File: src/rtl/ifm_rd_if.sv
// ifm_rd_if: request, AXI read (AR/R) and line-buffer write signals of the IFM read engine
interface ifm_rd_if #(
  parameter int DW = 32,
  parameter int AW = 32,
  parameter int BUF_AW = 10
);
  logic              req_valid;
  logic              req_ready;
  logic [AW-1:0]     req_addr;
  logic              arvalid;
  logic              arready;
  logic [AW-1:0]     araddr;
  logic [7:0]        arlen;
  logic [2:0]        arsize;
  logic [1:0]        arburst;
  logic              rvalid;
  logic              rready;
  logic [DW-1:0]     rdata;
  logic [1:0]        rresp;
  logic              rlast;
  logic              buf_wready;
  logic              buf_we;
  logic [BUF_AW-1:0] buf_waddr;
  logic [DW-1:0]     buf_wdata;
  modport master (
    input  req_valid, req_addr, arready, rvalid, rdata, rresp, rlast, buf_wready,
    output req_ready, arvalid, araddr, arlen, arsize, arburst, rready, buf_we, buf_waddr, buf_wdata
  );
  modport slave (
    output req_valid, req_addr, arready, rvalid, rdata, rresp, rlast, buf_wready,
    input  req_ready, arvalid, araddr, arlen, arsize, arburst, rready, buf_we, buf_waddr, buf_wdata
  );
endinterface

File: src/rtl/ifm_rd_engine.sv
// ifm_rd_engine: AXI4 INCR-burst read master streaming IFM beats into the line buffer
module ifm_rd_engine #(
  parameter int DW = 32,
  parameter int AW = 32,
  parameter int BURST = 32,
  parameter int BUF_AW = 10
) (
  input  logic     clk,
  input  logic     rst_n,
  input  logic     map_start_i,
  ifm_rd_if.master bus,
  output logic     burst_done_o,
  output logic     busy_o,
  output logic     err_o
);
  localparam int CW = $clog2(BURST) + 1;
  typedef enum logic [1:0] {IDLE, ADDR, DATA} state_t;
  state_t            state_q, state_d;
  logic [AW-1:0]     araddr_q, araddr_d;
  logic [CW-1:0]     cnt_q, cnt_d;
  logic [BUF_AW-1:0] wptr_q, wptr_d, waddr_q, waddr_d;
  logic [DW-1:0]     wdata_q, wdata_d;
  logic              we_q, we_d, done_q, done_d, err_q, err_d;
  logic              beat, last_cnt, fin, bad;
  assign bus.req_ready  = state_q == IDLE;
  assign bus.arvalid    = state_q == ADDR;
  assign bus.araddr     = araddr_q;
  assign bus.arlen      = 8'(BURST - 1);
  assign bus.arsize     = 3'($clog2(DW / 8));
  assign bus.arburst    = 2'b01;
  assign bus.rready     = (state_q == DATA) & bus.buf_wready;
  assign bus.buf_we     = we_q;
  assign bus.buf_waddr  = waddr_q;
  assign bus.buf_wdata  = wdata_q;
  assign burst_done_o   = done_q;
  assign busy_o         = state_q != IDLE;
  assign err_o          = err_q;
  assign beat     = bus.rvalid & bus.rready;
  assign last_cnt = cnt_q == CW'(BURST - 1);
  assign fin      = beat & (last_cnt | bus.rlast);
  // early rlast and missing rlast on the final beat are both protocol errors
  assign bad      = beat & ((bus.rresp != 2'b00) | (bus.rlast ^ last_cnt));
  always_comb begin
    state_d  = state_q;
    araddr_d = araddr_q;
    cnt_d    = cnt_q;
    err_d    = err_q | bad;
    wptr_d   = beat ? wptr_q + 1'b1 : wptr_q;
    waddr_d  = beat ? wptr_q : waddr_q;
    wdata_d  = beat ? bus.rdata : wdata_q;
    we_d     = beat;
    done_d   = fin;
    case (state_q)
      IDLE: begin
        if (map_start_i) begin
          wptr_d = '0;
          err_d  = 1'b0;
        end
        if (bus.req_valid) begin
          araddr_d = bus.req_addr;
          state_d  = ADDR;
        end
      end
      ADDR: begin
        if (bus.arready) begin
          cnt_d   = '0;
          state_d = DATA;
        end
      end
      DATA: begin
        if (beat) cnt_d = cnt_q + 1'b1;
        if (fin) state_d = IDLE;
      end
      default: state_d = IDLE;
    endcase
  end
  always_ff @(posedge clk or negedge rst_n) begin
    if (!rst_n) begin
      state_q  <= IDLE;
      araddr_q <= '0;
      cnt_q    <= '0;
      wptr_q   <= '0;
      waddr_q  <= '0;
      wdata_q  <= '0;
      we_q     <= 1'b0;
      done_q   <= 1'b0;
      err_q    <= 1'b0;
    end else begin
      state_q  <= state_d;
      araddr_q <= araddr_d;
      cnt_q    <= cnt_d;
      wptr_q   <= wptr_d;
      waddr_q  <= waddr_d;
      wdata_q  <= wdata_d;
      we_q     <= we_d;
      done_q   <= done_d;
      err_q    <= err_d;
    end
  end
endmodule
File: src/flat_wrapper.sv
// flat-port wrapper written by rule: the top's interface ports become plain ports
module ifm_rd_engine_flat 
#(
  parameter int DW = 32,
  parameter int AW = 32,
  parameter int BURST = 32,
  parameter int BUF_AW = 10
)
  (clk, rst_n, map_start_i, burst_done_o, busy_o, err_o, bus_req_valid, bus_req_addr, bus_arready, bus_rvalid, bus_rdata, bus_rresp, bus_rlast, bus_buf_wready, bus_req_ready, bus_arvalid, bus_araddr, bus_arlen, bus_arsize, bus_arburst, bus_rready, bus_buf_we, bus_buf_waddr, bus_buf_wdata);
  ifm_rd_if #(.DW(DW), .AW(AW), .BUF_AW(BUF_AW)) bus_i ();
  input  logic clk;
  input  logic rst_n;
  input  logic map_start_i;
  output logic burst_done_o;
  output logic busy_o;
  output logic err_o;
  input wire logic [$bits(bus_i.req_valid)-1:0] bus_req_valid;
  input wire logic [$bits(bus_i.req_addr)-1:0] bus_req_addr;
  input wire logic [$bits(bus_i.arready)-1:0] bus_arready;
  input wire logic [$bits(bus_i.rvalid)-1:0] bus_rvalid;
  input wire logic [$bits(bus_i.rdata)-1:0] bus_rdata;
  input wire logic [$bits(bus_i.rresp)-1:0] bus_rresp;
  input wire logic [$bits(bus_i.rlast)-1:0] bus_rlast;
  input wire logic [$bits(bus_i.buf_wready)-1:0] bus_buf_wready;
  output wire logic [$bits(bus_i.req_ready)-1:0] bus_req_ready;
  output wire logic [$bits(bus_i.arvalid)-1:0] bus_arvalid;
  output wire logic [$bits(bus_i.araddr)-1:0] bus_araddr;
  output wire logic [$bits(bus_i.arlen)-1:0] bus_arlen;
  output wire logic [$bits(bus_i.arsize)-1:0] bus_arsize;
  output wire logic [$bits(bus_i.arburst)-1:0] bus_arburst;
  output wire logic [$bits(bus_i.rready)-1:0] bus_rready;
  output wire logic [$bits(bus_i.buf_we)-1:0] bus_buf_we;
  output wire logic [$bits(bus_i.buf_waddr)-1:0] bus_buf_waddr;
  output wire logic [$bits(bus_i.buf_wdata)-1:0] bus_buf_wdata;
  assign bus_i.req_valid = bus_req_valid;
  assign bus_i.req_addr = bus_req_addr;
  assign bus_i.arready = bus_arready;
  assign bus_i.rvalid = bus_rvalid;
  assign bus_i.rdata = bus_rdata;
  assign bus_i.rresp = bus_rresp;
  assign bus_i.rlast = bus_rlast;
  assign bus_i.buf_wready = bus_buf_wready;
  assign bus_req_ready = bus_i.req_ready;
  assign bus_arvalid = bus_i.arvalid;
  assign bus_araddr = bus_i.araddr;
  assign bus_arlen = bus_i.arlen;
  assign bus_arsize = bus_i.arsize;
  assign bus_arburst = bus_i.arburst;
  assign bus_rready = bus_i.rready;
  assign bus_buf_we = bus_i.buf_we;
  assign bus_buf_waddr = bus_i.buf_waddr;
  assign bus_buf_wdata = bus_i.buf_wdata;
  ifm_rd_engine #(.DW(DW), .AW(AW), .BURST(BURST), .BUF_AW(BUF_AW)) u_core (.clk(clk), .rst_n(rst_n), .map_start_i(map_start_i), .bus(bus_i), .burst_done_o(burst_done_o), .busy_o(busy_o), .err_o(err_o));
endmodule
File: config.mk
export PLATFORM = asap7
export DESIGN_NAME = ifm_rd_engine_flat
export DESIGN_NICKNAME = d
export VERILOG_FILES = /design/src/rtl/ifm_rd_if.sv /design/src/rtl/ifm_rd_engine.sv /design/src/flat_wrapper.sv
export SDC_FILE = /design/constraint.sdc
export NUM_CORES = 1
export LEC_CHECK = 0
export BUFFER_PORTS_ARGS = -buffer_cell BUFx2_ASAP7_75t_R
export CAP_MARGIN = 25
export CORE_MARGIN = 2
export CORE_UTILIZATION = 30
export CORNER = TC
export DETAILED_ROUTE_END_ITERATION = 12
export REMOVE_ABC_BUFFERS = 1
export SYNTH_ARGS = -nofsm -noshare
export SYNTH_HDL_FRONTEND = slang
export SYNTH_SLANG_ARGS = --single-unit
export TNS_END_PERCENT = 5
File: constraint.sdc
# times in ps, capacitances in fF
create_clock -name clk -period 440 [get_ports clk]
set_input_delay 88 -clock clk [delete_from_list [all_inputs] [get_ports clk]]
set_output_delay 88 -clock clk [all_outputs]
set_load 1 [all_outputs]
==> metrics, run 1 <==
Pint=roughly 0.67 mW; register area share after synthesis=between 50 and 60%; Root Buffer=BUFx4; Post-DRT Antenna Nets=0; Async S/R FF share, synth=between 90% and 100%; share of layout cells above drive strength 1=between 30% and 40%; vias per cell=~5.6; top_reg_cell synth=DFFASRHQNx1; Worst Setup Start Kind=flip-flop; post-DP HPWL=about 1200 µm; R2R depth=5; Clock Skews=around 4.3 ps; WL/cell=about 1.9 µm; worst path bufs/invs=2; Post-CTS Setup Inserts=0; RR Endpoint=u_core.wptr_q[0]; Post-synth top cells=DFFASRHQNx1, INVx1, AO21x1, AND2x2, NOR2x1; Final GP Congestion=~0.55; CTS resizes=0; crit path to=bus_rready; Max Slew Vio Count=0; cell family with the largest share of critical-path delay=flip-flops; Die H=about 19 µm; worst setup margin=114 ps; total CTS buffers=9; Slew @ Worst Pin=about 190 ps; most frequent cell after synthesis=DFFASRHQNx1; sequential power share=43.0%; total clock sinks=95; P_leak=53.1 nW; latest clock arrival within the worst-skew pair=66 ps; Worst Hold Slack=roughly 37 ps; pwr dens=12600 nW/µm²; number of global-route vias before repair=between 4000 and 5000; # DRC=0; share of power burned in the clock network=between 10% and 20%; antenna fix cells=0; total track usage=5.37%; multi-input logic area=between 20 and 25 µm²; Register Area=between 30 and 40 µm²; biggest area consumer among synthesized cells=DFFASRHQNx1; CP Class=flip-flop to primary output; synth unique cells=29; Setup TNS=0 ps; cell area after placement=~80 µm²; first-pass GRT wire length=2350 µm; post-synthesis instance total=about 440; unrepaired setup endpoints after global routing=false; WL M2=~590 µm; crit path capture type=primary output; # Max-Cap Violations=0; critical path, cell by cell=INVx1 -> AND3x1 -> BUFx2; Yosys top cell area share=between 50 and 60%; Worst-path clk slew=~30 ps; r2r setup slk=138 ps; Psw=0.362 mW; full die area=between 300 and 400 µm²; reg2reg start=u_core.state_q[0]; CP Depth=3; crit path time final=~330 ps; largest net degree at the start of global routing=60; Seq cells post-synth=between 90 and 100; FMAX=between 3000 and 4000 MHz; worst relative slew slack=approximately two fifths; Starting Density=between 30% and 40%; Rows=between 50 and 60; status=finished, final reports clean; die width=about 19 µm; Core Region=around 210 µm²; peak supply drop=about 2.4 mV; total wire length=approximately 1500 µm; DRT Pass-1 Iters=4; Hold Buf Count CTS=0; combinational fraction of design power=42.3%; Min-Delay Path Class=input port to flip-flop; GRT overflow=0; Syn Area/Cell=about 0.14 µm²; WP data required=roughly 350 ps; CP arrival=about 240 ps; Final #Nets=~760; via count=~4400; Fillers=1070; TritonCTS clock tree=built; synthesized area=approximately 63 µm²; final hold viol count=0; DRT iter0 DRCs=between 80 and 90; CP Max Fanout=9; Top Ports=about 170; Routed M3 length=~650 µm; largest cells by area after synthesis=DFFASRHQNx1, AO21x1, INVx1, AND2x2, NOR2x1; sw frac=a little over a third; Max Buffers Root-to-Sink=2; Critical-path top delay cell=DFFASRHQNx1; Setup-failing EPs final=0; Final Power=slightly above 1 mW; H-tree depth=3; synthesis-to-layout area growth=29.5%; fin area=roughly 82 µm²; fin crit share=between 70% and 80%; crit path from=u_core.state_q[1]; M4 WL=150 µm; CP peak stage delay=slightly below 90 ps; Buffers on Ports=around 150; pre-CTS WS=between 100 and 150 ps; Ys Warns=1
==> through the flow <==
stage	cells	utilization [%]
after floorplan	509	-
after global placement	776	38.7
after detailed placement	776	38.7
after CTS	792	39.7
final	792	39.7
after global routing	792	39.7
==> cell families after synthesis <==
family / count (synthesis) / share of synthesized area [%]
and+or+nand+nor: 119 / 16.8
DFF: 95 / 56.8
xor gates and xnor gates: 3 / 0.758
buffers and inverters: 121 / 10.8
AOI/OAI and AO/OA: 98 / 14.7
other: 2 / 0.138
==> cells in the final DEF (no fill, tap or decap) <==
cell type	n
BUFx2	153
TIEHIx1	102
DFFASRHQNx1	95
INVx1	84
AO21x1	69
AND2x2	40
NOR2x1	37
NAND2x1	15
OA21x2	13
OAI21x1	9
BUFx4	9
AND3x1	8
OR3x1	7
TIELOx1	6
BUFx3	6
OR4x1	4
OR2x2	3
OA211x2	3
AOI21x1	2
OR5x1	2
XOR2x2	2
INVx5	2
INVx3	2
BUFx10	2
INVx2	1
INVx4	1
AND5x1	1
XNOR2x2	1
NOR3x1	1
AO32x1	1
OA31x2	1
OR5x2	1
CKINVDCx5p33	1
BUFx8	1
BUFx6f	1
==> power groups by stage <==
| stage | clock [mW] | combinational [mW] | sequential (mW) |
|---|---|---|---|
| 6_report | 0.152 | 0.438 | 0.446 |
| 5_1_grt | 0.164 | 0.468 | 0.452 |
| 4_1_cts | 0.157 | 0.447 | 0.446 |
| 3_5_place_dp | 0 | 0.444 | 0.454 |
| 3_3_place_gp | 0 | 0.441 | 0.453 |
| 2_1_floorplan | 0 | 0.274 | 0.447 |
==> per-layer routing <==
layer  vias up  GRT usage (%)  share of wire, %
M1        1712              -                 -
M2        2334           11.4                39
M3         295           9.77                43
M7           -              0                 0
M4         102           2.27               9.8
M5           2           3.12               8.6
M6           2              0                 0
==> area by class of cell <==
class | count | share of cell area, %
flip-flops and latches | 95 | 43.8
multi-input cells | 220 | 24.9
repair buffers | 161 | 14.6
tie cells | 108 | 5.75
inverters | 86 | 4.65
well taps | 106 | 3.76
clock buffers | 11 | 1.58
clock inverters | 5 | 0.817
==> worst min path at each step <==
stage,start,endpoint,slack (ps),depth (start not counted)
after detailed placement,u_core.wptr_q[5],u_core.wptr_q[5],64,1
after global placement,u_core.wptr_q[5],u_core.wptr_q[5],64,1
after floorplan,u_core.wptr_q[5],u_core.wptr_q[5],61,1
after global routing,bus_req_addr[27],u_core.bus.araddr[27],29,2
after CTS,bus_req_addr[12],u_core.bus.araddr[12],33,2
final,bus_req_addr[27],u_core.bus.araddr[27],37,2
==> registers in the layout, indices dropped and copies added, names as in the netlist <==
name                  flops
u_core.bus.araddr        32
u_core.bus.buf_wdata     32
u_core.bus.buf_waddr     10
u_core.wptr_q            10
u_core.cnt_q              6
u_core.state_q            2
u_core.burst_done_o       1
u_core.bus.buf_we         1
u_core.err_o              1
==> worst register-to-register path: stages (launching register included) <==
cell and delay, ps:
DFFASRHQNx1 87, INVx2 23, OR3x1 43, INVx4 47, XNOR2x2 65, AND2x2 20
Power figures use the tool's default switching activity.
==> run 2: changes to the inputs <==
Settings changed: ABC_AREA set to 1.
Clock period 440 ps to 335 ps, I/O delays scaled along.
==> metrics, run 2 <==
Slew @ Worst Pin=about 150 ps; share of power burned in the clock network=approximately 13%; latest clock arrival within the worst-skew pair=66 ps; Setup-failing EPs final=0; worst setup margin=32.8 ps; fin crit share=90.2%; first-pass GRT wire length=between 2000 and 2500 µm; Psw=slightly above 0.5 mW; crit path from=u_core.state_q[0]; commonest non-fill, non-tap cell in the layout=BUFx2; synthesis-to-layout area growth=28.8%; total CTS buffers=9; RR Endpoint=u_core.wptr_q[0]; M2 Resource Use GR=a little under an eighth; # DRC=0; total clock sinks=95; Min-Delay Path Class=input port to flip-flop; Post-synth top cells=DFFASRHQNx1, INVx1, NOR2x1, AO21x1, BUFx2; synthesized area=~65 µm²; Final GP Congestion=between 0.5 and 0.6; compound-cell area share of the yosys netlist=14.0%; Root Buffer=BUFx4; WL/cell=roughly 1.9 µm; Starting Density=a little under a third; Async S/R FF share, synth=100%; antenna fix cells=0; register area share after synthesis=between 50% and 60%; # Max-Cap Violations=0; top_reg_cell synth=DFFASRHQNx1; sequential power share=a little over two fifths; r2r setup slk=48 ps; total wire length=1500 µm; most frequent cell after synthesis=DFFASRHQNx1; FMAX=3310 MHz; status=finished, final reports clean; Worst Hold Slack=roughly 18 ps; Final Power=roughly 1.4 mW; number of global-route vias before repair=4017; Top Ports=approximately 170; Util after Layout=between 30 and 40%; DRT Pass-1 Iters=4; Buffers on Ports=154; Core Region=209 µm²; P_leak=roughly 50 nW; WP data required=268 ps; Ys Warns=1; CP arrival=between 200 and 250 ps; pwr dens=16900 nW/µm²; combinational fraction of design power=a little over two fifths; total track usage=5.18%; Die H=roughly 19 µm; sw frac=a little over a third; reg2reg start=u_core.state_q[0]; Worst-path clk slew=28 ps; Seq cells post-synth=95; crit path capture type=primary output; GRT overflow=0; combinational family with the most area after synthesis=simple AND/OR/NAND/NOR gates; largest cells by area after synthesis=DFFASRHQNx1, NOR2x1, AO21x1, INVx1, BUFx2; Worst Setup Start Kind=flip-flop; synth unique cells=27; via count=about 4400; Yosys top cell area share=around 56%; full die area=around 350 µm²; Final #Nets=roughly 770; largest net degree at the start of global routing=69; Post-DRT Antenna Nets=0; Max Buffers Root-to-Sink=2; worst relative slew slack=a little over half; DRT iter0 DRCs=114; placed insts=about 800; post-DP HPWL=approximately 1200 µm; crit path to=bus_rready; peak supply drop=between 3 and 4 mV; unrepaired setup endpoints after global routing=false; CP Max Fanout=6; XOR/XNOR Fraction of Synth Area=0%; most frequent cells in the layout=BUFx2, TIEHIx1, DFFASRHQNx1, INVx1, NOR2x1; Rows=53; CP Class=flip-flop to primary output; M3 global-route usage=8.41%; area share of fa/ha/maj cells after synthesis=0%; GRT Max-Usage Layer=M2; biggest area consumer among synthesized cells=DFFASRHQNx1; Syn Area/Cell=around 0.14 µm²; share of layout cells above drive strength 1=between 20 and 30%; TritonCTS clock tree=built; vias per cell=between 5 and 6; Critical-path top delay cell=DFFASRHQNx1; Clock Skews=4.98 ps; M4 Usage GRT=about 2.9%; crit path time final=between 300 and 400 ps; CP peak stage delay=97 ps; pre-CTS WS=51.7 ps; H-tree depth=3; final hold viol count=0; die width=between 15 and 20 µm; Max Slew Vio Count=0; fin cells=~800; area share of and/or/nand/nor cells after synthesis=between 10% and 20%; R2R depth=6; Pint=0.898 mW; critical path, cell by cell=NAND3x2 -> INVx1 -> BUFx2; post-synthesis instance total=447
## run 2: cell count changes after synthesis, sizes merged, moves of 4 or more
cell	delta
INV	+11
AOI21	+6
AO21	+9
BUF	-4
OA21	-7
OR3	-5
AND2	-35
NAND3	+5
NOR3	+5
OR4	-4
OAI21	-6
NOR2	+50
## run 2: cell type report
class	count	area, µm²
fill	1095	126
sequential	95	36.0
multi-input combinational	222	21.4
timing repair buffer	160	12.0
tie	108	4.72
inverter	97	4.30
tap	106	3.09
clock buffer	12	1.27
clock inverter	3	0.219
## run 2: cell families (layout without fill, tap and decap cells)
logic type,count (synthesis),count (layout)
buf+inv,128,272
other cells,2,108
compound gates,97,97
simple gates,125,125
flops,95,95
## run 2: what timing repair did
action / 4_1_cts / 5_1_grt
endpoints found under the hold margin: 0 / 3
gates resized for setup: 0 / 0
hold buffers: 0 / 1
setup buffers: 0 / 0
## run 2: power groups by stage
| stage | Sequential, mW | Combinational [mW] | Clock, mW |
|---|---|---|---|
| floorplan | 0.618 | 0.393 | 0 |
| global placement | 0.627 | 0.616 | 0 |
| detailed placement | 0.628 | 0.617 | 0 |
| CTS | 0.618 | 0.619 | 0.185 |
| global route | 0.628 | 0.651 | 0.196 |
| finish | 0.617 | 0.607 | 0.180 |
## run 2: how the worst min path moves through the flow
stage,from,to,slack [ps],cells after the start
after CTS,rst_n,u_core.bus.araddr[26],3,1
after global routing,bus_req_addr[7],u_core.bus.araddr[7],10,2
after detailed placement,u_core.cnt_q[3],u_core.cnt_q[3],59,1
final,bus_rdata[0],u_core.bus.buf_wdata[0],18,2
after global placement,u_core.cnt_q[3],u_core.cnt_q[3],59,1
after floorplan,rst_n,u_core.burst_done_o,46,0
## run 2: worst max-delay path: cells and delay by family, from the launching register on
kind | cells | cell delay [ps]
AND/OR/NAND/NOR | 1 | 37
buffers and inverters | 2 | 34
flip-flops | 1 | 97
## run 2: metal layers
layer	vias to the layer above	routed length, µm
M3	277	596
M7	-	0
M4	96	183
M1	1713	-
M5	0	119
M2	2329	602
M6	0	0
## run 2: through the flow
step	cell area (µm²)	setup TNS, ps
detailed placement	81.5	0
floorplan	66.4	-2739
finish	83.1	0
global placement	81.5	0
CTS	83.0	0
global route	83.1	0
==> run 3: changes to the inputs <==
Settings changed: CTS_BUF_LIST set to BUFx8_ASAP7_75t_R.
==> metrics, run 3 (same netlist as run 2, synthesis figures left out) <==
critical path, cell by cell=NAND3x2 -> INVx1 -> BUFx2; total CTS buffers=9; DRT iter0 DRCs=112; CP Max Fanout=6; CP peak stage delay=approximately 95 ps; cell family with the largest share of critical-path delay=flip-flops; first-pass GRT wire length=between 2000 and 2500 µm; final hold viol count=0; Worst Hold Slack=roughly 17 ps; Top Ports=~170; CP arrival=222 ps; Clock Skews=roughly 3.8 ps; Die H=18.7 µm; WL M2=between 600 and 700 µm; number of global-route vias before repair=4000; fin crit share=about 86%; antenna fix cells=0; reg2reg start=u_core.state_q[0]; status=finished, final reports clean; DRT Pass-1 Iters=4; synthesis-to-layout area growth=29.4%; Setup-failing EPs final=0; Fillers=roughly 1100; Root Buffer=BUFx8; Worst-path clk slew=about 19 ps; total track usage=a little over 5%; WL/cell=~1.9 µm; Max Slew Vio Count=0; total wire length=1500 µm; post-DP HPWL=1180 µm; Slew @ Worst Pin=between 100 and 150 ps; Rows=53; peak supply drop=approximately 3.6 mV; largest net degree at the start of global routing=between 60 and 70; worst path bufs/invs=2; GRT overflow=0; Hold Buf Count CTS=0; unrepaired setup endpoints after global routing=false; CTS resizes=0; Final GP Congestion=~0.52; M4 WL=about 180 µm; Critical-path top delay cell=DFFASRHQNx1; Post-CTS Setup Inserts=0; Final Power=between 1 and 1.5 mW; die width=roughly 19 µm; pwr dens=17200 nW/µm²; share of layout cells above drive strength 1=28.0%; WP data required=268 ps; Worst Setup Start Kind=flip-flop; most frequent cells in the layout=BUFx2, TIEHIx1, INVx1, DFFASRHQNx1, NOR2x1; crit path time final=a little under 300 ps; r2r setup slk=49 ps; Post-DRT Antenna Nets=0; P_leak=50.2 nW; Max Buffers Root-to-Sink=2; # Max-Cap Violations=0; commonest non-fill, non-tap cell in the layout=BUFx2; latest clock arrival within the worst-skew pair=55 ps; cell area after placement=between 80 and 90 µm²; Starting Density=between 30% and 40%; fin area=approximately 83 µm²; Routed M3 length=between 500 and 600 µm; crit path capture type=primary output; Min-Delay Path Class=input port to asynchronous set/reset pin; vias per cell=about 5.5; CP Class=flip-flop to primary output; Final #Nets=between 700 and 800; worst relative slew slack=~56%; # DRC=0; H-tree depth=3; Buffers on Ports=154; RR Endpoint=u_core.wptr_q[0]; full die area=approximately 350 µm²; total clock sinks=95; R2R depth=6; via count=between 4000 and 5000; Core Region=roughly 210 µm²; FMAX=3460 MHz; TritonCTS clock tree=built
[run 3: cell count changes in the layout (fill, tap and decap cells not counted)]
cell	change
BUFx8	+9
BUFx2	-3
BUFx4	-9
BUFx10	-1
INVx1	+2
INVx2	+1
[run 3: per-stage QoR]
step,setup TNS (ps),utilization [%],setup WS (ps),instances
after floorplan,-2739,-,-68.9,522
after global placement,0,39.1,54.3,787
after detailed placement,0,39.1,51.7,787
after CTS,0,40.0,43.8,802
after global routing,0,40.0,33.1,802
final,0,40.0,46.0,802
[run 3: worst max path at each step]
stage	cells past startpoint	end	startpoint	slack (ps)
finish	3	bus_rready	u_core.state_q[0]	46
global route	6	u_core.wptr_q[0]	u_core.state_q[0]	33
CTS	3	bus_rready	u_core.state_q[0]	44
detailed placement	6	u_core.wptr_q[0]	u_core.state_q[0]	52
global placement	6	u_core.wptr_q[0]	u_core.state_q[0]	54
floorplan	2	u_core.bus.araddr[0]	u_core.state_q[0]	-69
[run 3: layer usage]
metal	global-route usage [%]	part of all wire [%]
M2	11.8	40
M3	8.37	39
M4	2.90	12
M5	2.69	8.0
M6	0	0
M7	0	0
[run 3: worst register-to-register path: cells and delay by family, from the launching register on]
family	cells	stage delay [ps]
simple gates	4	138
flops	1	95
buf+inv	2	36
[run 3: cell type report]
cell class,instances,area (µm²),area share [%]
clock buffers,9,1.57,1.89
clock inverters,6,0.365,0.437
inverters,97,4.30,5.15
multi-input cells,222,21.4,25.7
flip-flops and latches,95,36.0,43.2
well taps,106,3.09,3.70
tie cells,108,4.72,5.66
repair buffers,159,12.0,14.3
[run 3: power breakdown]
part	internal (mW)	switching (mW)
combinational	0.317	0.289
clock	0.0970	0.113
sequential	0.511	0.108
